<file path="src/rtl/baud_gen_param.sv">
// Baud-rate generator: a divisor prescaler drives oversample ticks, plus mid-bit sample and
// end-of-bit strobes. A divisor change staged while counting takes effect at a tick boundary.
module baud_gen_param #(
  parameter int unsigned DIV_WIDTH   = 16,
  parameter int unsigned OVERSAMPLE  = 16,
  parameter int unsigned DEFAULT_DIV = 10
) (
  input  logic                 clk,
  input  logic                 rst,
  input  logic                 en,
  input  logic [DIV_WIDTH-1:0] div_in,
  input  logic                 div_load,
  input  logic                 resync,
  output logic                 os_tick,
  output logic                 mid_tick,
  output logic                 bit_tick,
  output logic                 baud_clk,
  output logic                 load_pending,
  output logic                 load_err
);

  localparam int unsigned OW = $clog2(OVERSAMPLE);
  localparam logic [OW-1:0] MID_IDX = OW'(OVERSAMPLE / 2 - 1);
  localparam logic [OW-1:0] BIT_IDX = OW'(OVERSAMPLE - 1);
  localparam logic [OW-1:0] HALF    = OW'(OVERSAMPLE / 2);
  localparam logic [DIV_WIDTH-1:0] DEF_DIV = DIV_WIDTH'(DEFAULT_DIV);

  logic [DIV_WIDTH-1:0] div_act;
  logic [DIV_WIDTH-1:0] div_shadow;
  logic [DIV_WIDTH-1:0] pcnt;
  logic [OW-1:0]        ocnt;
  logic [OW-1:0]        ocnt_next;
  logic                 valid_load;
  logic                 wrap;

  // The >= compare keeps the prescaler from running away if div_act is lowered
  // below the current count by a direct (idle) load.
  always_comb begin
    valid_load = div_load && (div_in != '0);
    wrap       = en && !resync && (pcnt >= div_act - DIV_WIDTH'(1));
    ocnt_next  = ocnt + OW'(1);
  end

  always_ff @(posedge clk) begin
    if (rst) begin
      div_act      <= DEF_DIV;
      div_shadow   <= DEF_DIV;
      pcnt         <= '0;
      ocnt         <= '0;
      os_tick      <= 1'b0;
      mid_tick     <= 1'b0;
      bit_tick     <= 1'b0;
      baud_clk     <= 1'b0;
      load_pending <= 1'b0;
      load_err     <= 1'b0;
    end else begin
      load_err <= div_load && (div_in == '0);
      os_tick  <= 1'b0;
      mid_tick <= 1'b0;
      bit_tick <= 1'b0;

      if (resync) begin
        pcnt     <= '0;
        ocnt     <= '0;
        baud_clk <= 1'b0;
      end else if (en) begin
        if (wrap) begin
          pcnt     <= '0;
          ocnt     <= ocnt_next;
          os_tick  <= 1'b1;
          mid_tick <= (ocnt == MID_IDX);
          bit_tick <= (ocnt == BIT_IDX);
          baud_clk <= (ocnt_next >= HALF);
        end else begin
          pcnt <= pcnt + DIV_WIDTH'(1);
        end
      end

      // A pending value is consumed at the wrap first; a load arriving on the
      // same edge then re-stages, so it lands at the following wrap.
      if (wrap && load_pending) begin
        div_act      <= div_shadow;
        load_pending <= 1'b0;
      end
      if (valid_load) begin
        if (!en || resync) begin
          div_act      <= div_in;
          load_pending <= 1'b0;
        end else begin
          div_shadow   <= div_in;
          load_pending <= 1'b1;
        end
      end else if (!en && load_pending) begin
        div_act      <= div_shadow;
        load_pending <= 1'b0;
      end
    end
  end

endmodule
</file>
<file path="config.mk">
export PLATFORM = asap7
export DESIGN_NAME = baud_gen_param
export DESIGN_NICKNAME = d
export VERILOG_FILES = /design/src/rtl/baud_gen_param.sv
export SDC_FILE = /design/constraint.sdc
export NUM_CORES = 1
export LEC_CHECK = 0
export ABC_AREA = 0
export BUFFER_PORTS_ARGS = -buffer_cell BUFx2_ASAP7_75t_R
export CORE_UTILIZATION = 30
export CORNER = WC
export CTS_BUF_LIST = BUFx16f_ASAP7_75t_R
export DETAILED_ROUTE_END_ITERATION = 8
export GPL_TIMING_DRIVEN = 0
export PLACE_DENSITY = 0.56
export SETUP_SLACK_MARGIN = 5.0
export SYNTH_ARGS = -nofsm -noshare
export SYNTH_HDL_FRONTEND = slang
export SYNTH_SLANG_ARGS = --single-unit
</file>
<file path="constraint.sdc">
# times in ps, capacitances in fF
create_clock -name clk -period 1352 [get_ports clk]
set_input_delay 67.6 -clock clk [delete_from_list [all_inputs] [get_ports clk]]
set_output_delay 67.6 -clock clk [all_outputs]
set_load 1 [all_outputs]
</file>
# == Yosys cells after proc, flatten, opt, wreduce, memory -nomap -nowiden ==
# Cells that the tools add are included.
# totals
ff_bits,58
inputBits,21
output_inout_bits,6
elab_cells,47
# classes
n_addsub,3
magnitude_cmp,2
eq_ne,2
n_mux,10
bitwise,3
n_reduce_logical,17
# ops
operator,count
two-way mux 16 bit,5
"adder 16 x 1 -> 16 bit, second input constant",1
>= comparator 16 bit,1
zero test 16 bit,1
nonzero test 16 bit,1
"subtractor 16 x 1 -> 16 bit, second input constant",1
logical AND 1 bit,6
two-way mux 1 bit,5
"adder 4 x 1 -> 4 bit, second input constant",1
"== test 4 x 3 -> 1 bit, second input constant",1
"== test 4 bit, second input constant",1
">= comparator 4 bit, second input constant",1
AND reduction 2 bit,2
OR reduction 4 bit,1
inverter 1 bit,3
nonzero test 3 bit,1
OR reduction 3 bit,1
zero test 1 bit,2
OR reduction 2 bit,1
logical OR 1 bit,1

# == Depth between registers and ports, before layout ==
# logic_depth
depth_word,7
mapped_depth,13
mapped_depth_nobuf,10

# == Worst setup path before layout ==
# OpenSTA, ideal clock, no wires.
# synth_timing
path_kind,register to register
start,reg div_act[4]
end,reg div_act[10]
setup_time_ps,28.3
t_arrival_ps,673.1
required_time_ps,1323.7
path_slack_ps,650.6
path_stages_with_launch,14
path_buffers,3
period_less_slack_ps,701.4
path_cell_list,DFFHQNx1 AND5x2 BUFx6f AND4x2 OAI21x1 AO32x1 AO33x2 AO21x1 OA211x2 OR3x1 BUFx6f BUFx3 AOI221x1 OA21x2
# synth_via
elab_chain_cells,7
elab_cells_between_ends,8
classes_between,add/sub (1); order compare (1); mux (4); reduce/logical (2)
# synth_lines
element,line,text
start: declaration,28,logic [DIV_WIDTH-1:0] div_act;
start signal: assignment,82,div_act <= div_shadow;
start signal: assignment,87,div_act <= div_in;
start signal: assignment,94,div_act <= div_shadow;
subtractor 16 x 1 -> 16 bit *,40,wrap = en && !resync && (pcnt >= div_act - DIV_WIDTH'(1));
>= comparator 16 bit *,40,
logical AND 1 bit *,40,
logical AND 1 bit *,81,if (wrap && load_pending) begin
two-way mux 16 bit *,81,
two-way mux 16 bit (on tied branches),"93, 86",
two-way mux 16 bit *,85,if (valid_load) begin
# Mark *: on every way between the ends. The rest lies on a longest branch, timed or not.
# A chain may end at the register's enable or synchronous reset.

# == Worst setup path in the final report ==
# layout_timing
start,reg div_act[3]
end,reg div_act[7]
# The elaborated chain is that of the path after synthesis.

==> impl_table.tex <==
\begin{tabular}{lr}
\hline
Metric & Value \\
\hline
\multicolumn{2}{l}{\textbf{Die}} \\
Row count & 48 \\
I/O pins & 27 \\
Chip Width & roughly 15 um \\
Area of the core region & roughly 170 sq um \\
Initial Util & around 31\% \\
Area enclosed by the die boundary & 234 sq um \\
Die outline height & $\sim$15 um \\
\multicolumn{2}{l}{\textbf{Worst setup path}} \\
Kind of end point of the critical path & register \\
Worst-case reg-to-reg path depth & 13 \\
Launching element type of the critical path & register \\
Worst R2R Setup Slack & 603 ps \\
R2r startpoint & div\_act[3] \\
Worst Path Arrival & about 790 ps \\
Reg-to-reg endpoint & div\_act[7] \\
Largest fanout on the critical path & 10 \\
Data required time of the critical path & 1396 ps \\
End point of the critical path & div\_act[7] \\
CP startpoint & div\_act[3] \\
Worst setup path category & register to register \\
\multicolumn{2}{l}{\textbf{STA}} \\
Period Utilization, post-route & $\sim$55\% \\
Slew Viols, Final & 0 \\
Slew @ Worst Pin & approximately 110 ps \\
Hold violation count in the final report & 0 \\
Final number of setup-violating endpoints & 0 \\
RSZ-0062 raised after global routing & no \\
Peak clock frequency supported by timing & 1.33 GHz \\
Final Critical Period & 749 ps \\
Post-route worst hold slack & between 30 and 40 ps \\
Worst clock skew on the final layout & roughly 7.0 ps \\
Final total negative setup slack & 0 ps \\
Headroom to the max-slew limit & 64.2\% \\
\multicolumn{2}{l}{\textbf{Layout}} \\
Top library cells by usage in the layout, fill and taps aside & BUFx2 (62), AND3x1 (57), DFFHQNx1 (57) \\
Core Util, Final & between 30\% and 40\% \\
Antenna diode count & 0 \\
Final Non-Filler Cells & about 560 \\
Area added between synthesis and finish & 15.4\% \\
Share of final-layout standard cells stronger than drive strength 1 & between 30 and 40\% \\
Post-layout nets & a little under 500 \\
Commonest non-fill, non-tap cell in the layout & BUFx2 \\
\multicolumn{2}{l}{\textbf{Power}} \\
Combinational group share of total power & around 12\% \\
Net switching share of the total power & a little under a quarter \\
Cell internal pwr & between 0.08 and 0.09 mW \\
Net switching power figure & between 0.02 and 0.03 mW \\
Relative contribution of the clock network to total power & about half \\
Pwr per Cell Area & between 1500 and 2000 nW/um\^{}2 \\
IR drop worst, VDD & around 0.7 mV \\
Final Total Pwr & roughly 0.12 mW \\
Fraction of power consumed by sequential logic & between 30 and 40\% \\
Static leakage & 795 nW \\
\multicolumn{2}{l}{\textbf{Clock network}} \\
Post-CTS setup buffer count & 0 \\
Clock Latency Late Sink & between 60 and 70 ps \\
Cts hold-fix bufs & 0 \\
Clock transition at the registers of the reported paths & $\sim$15 ps \\
CTS Buffer Depth & 2 \\
Clock H-tree levels & 3 \\
Num CTS Buffers & 9 \\
Total clock sinks & 57 \\
CTS Root Buffer Type & BUFx16f \\
Clock tree from TritonCTS & built \\
\# resized after CTS & 0 \\
\multicolumn{2}{l}{\textbf{Global routing}} \\
Routing layer with the top usage in global route & M3 \\
Global routing usage on M3 & a little under an eighth \\
Global route overflow & 0 \\
Wire length of the first global-routing pass & 1610 um \\
Fraction of M4 tracks used by global routing & between 1.5 and 2\% \\
M2 usage in global routing & between 10 and 15\% \\
Number of global-route vias before repair & approximately 3.7k \\
Global-route usage over all layers & about 5.3\% \\
Largest net degree at the start of global routing & 11 \\
\multicolumn{2}{l}{\textbf{Synth}} \\
Number of warnings printed during yosys synthesis & 1 \\
Top cell type's share of synthesized area & 31.3\% \\
Netlist area before placement & roughly 53 sq um \\
Synth unique cells & 39 \\
Portion of the post-synthesis area used by sequential elements & a little under a third \\
Gate count after technology mapping & $\sim$420 \\
Avg Synthesized Cell Area & between 0.1 and 0.15 sq um \\
Count of state elements after synthesis & between 50 and 60 \\
Syn Nets & 445 \\
Largest cells by area after synthesis & DFFHQNx1 (31\%), AND3x1 (9.4\%), NAND2x1 (5.9\%), AOI221x1 (5.8\%), BUFx2 (5.1\%) \\
Post-synthesis cell type with the largest combined area & DFFHQNx1 \\
\multicolumn{2}{l}{\textbf{Detailed routing}} \\
Vias & 3767 \\
Number of nets with antenna violations after routing & 0 \\
Detailed router's first-iteration violation count & 52 \\
Routed Wire Length & around 980 um \\
Routed length per placed instance & between 1.5 and 2 um \\
Post-DR vias/cell & 6.71 \\
First drt pass iteration count & 4 \\
Number of DRC violations after detailed routing & 0 \\
\multicolumn{2}{l}{\textbf{Place}} \\
Buffers on Ports & 25 \\
Number of placed cells counting well taps & between 500 and 600 \\
Gpl congestion & just over 0.5 \\
Sum of net half-perimeters after detailed placement & between 700 and 800 um \\
\multicolumn{2}{l}{\textbf{Outcome}} \\
Run status & finished, final reports clean \\
\multicolumn{2}{l}{\textbf{Worst hold path}} \\
Kind of path behind the tightest hold check & input port to register \\
Hold Crit Depth & 2 \\
\multicolumn{2}{l}{\textbf{Flow run}} \\
MaxCap Viol Count & 0 \\
\hline
\end{tabular}
-- area by class of cell --
cell class                      instances  area [sq um]
Buffer                                 42          3.25
Clock buffer                           10          3.21
Clock inverter                          6         0.365
Fill cell                             827           110
Inverter                               30          1.31
Multi-Input combinational cell        295          31.9
Sequential cell                        57          16.6
Tap cell                               96          2.80
Timing Repair Buffer                   25          1.82
-- power groups by stage --
stage                     Combinational [mW]  Clock (mW)  Sequential (mW)
after detailed placement              0.0142           0           0.0441
after global routing                  0.0149      0.0617           0.0433
final                                 0.0142      0.0599           0.0432
after global placement                0.0140           0           0.0441
after floorplan                       0.0118           0           0.0438
after CTS                             0.0142      0.0604           0.0432
-- worst max-delay path, cell delays in order, from the launching register on --
cell and delay (ps):
DFFHQNx1 102, AND5x2 76, BUFx6f 36, AND4x2 68, OAI21x1 19, AO32x1 47, AO33x2 58, AO21x1 48
OA211x2 71, OR3x1 52, BUFx6f 35, BUFx3 44, AOI221x1 29, OA21x2 37
-- routing by layer --
| metal | vias up | wire length [um] |
|---|---|---|
| M7 | - | 0 |
| M6 | 0 | 0 |
| M5 | 0 | 24 |
| M4 | 24 | 44 |
| M3 | 116 | 510 |
| M2 | 2059 | 403 |
| M1 | 1568 | - |
-- sequential cells by signal, indices dropped and copies added, names as in the netlist --
| name | cells |
|---|---|
| div_shadow | 16 |
| load_pending | 1 |
| ocnt | 3 |
| load_err | 1 |
| baud_clk | 1 |
| mid_tick | 1 |
| div_act | 16 |
| pcnt | 16 |
| bit_tick | 1 |
| os_tick | 1 |
-- logic make-up after synthesis --
logic type | share of synthesized area [%]
simple gates | 31.4
xor+xnor | 5.43
compound gates | 22.8
buf+inv | 8.59
flops | 31.3
fa+ha+maj | 0.494
-- cell usage after synthesis --
master and n:
AND3x1 57, DFFHQNx1 57, BUFx2 37, NAND2x1 36, INVx1 30, NOR2x1 23
OR3x1 21, OA211x2 20, AO21x1 19, OA21x2 18, AOI221x1 15, XNOR2x2 11
AND2x2 10, OR2x2 9, OAI21x1 8, XOR2x2 7, AND4x1 6, OR4x1 6
OR5x1 4, BUFx3 3, NAND3x1 3, AO22x1 2, AOI21x1 2, BUFx6f 2
MAJx2 2, NOR3x1 2, OA22x2 2, AND4x2 1, AND5x1 1, AND5x2 1
AO211x2 1, AO221x1 1, AO31x2 1, AO32x1 1, AO33x2 1, AOI211x1 1
AOI22x1 1, OA222x2 1, OAI22x1 1
-- worst min path at each step --
stage / from / endpoint / slack (ps)
after floorplan: div_load / load_err / 70
after global placement: baud_clk / bit_tick / 92
after detailed placement: baud_clk / bit_tick / 94
after CTS: div_load / load_err / 35
after global routing: div_load / load_err / 36
final: div_load / load_err / 37
-- per-stage QoR --
| stage | instance area [sq um] | setup slack (ps) |
|---|---|---|
| after floorplan | 53.1 | 651 |
| after global placement | 57.8 | 607 |
| after detailed placement | 57.8 | 604 |
| after CTS | 61.3 | 604 |
| after global routing | 61.3 | 582 |
| final | 61.3 | 603 |
Power figures use the tool's default switching activity.
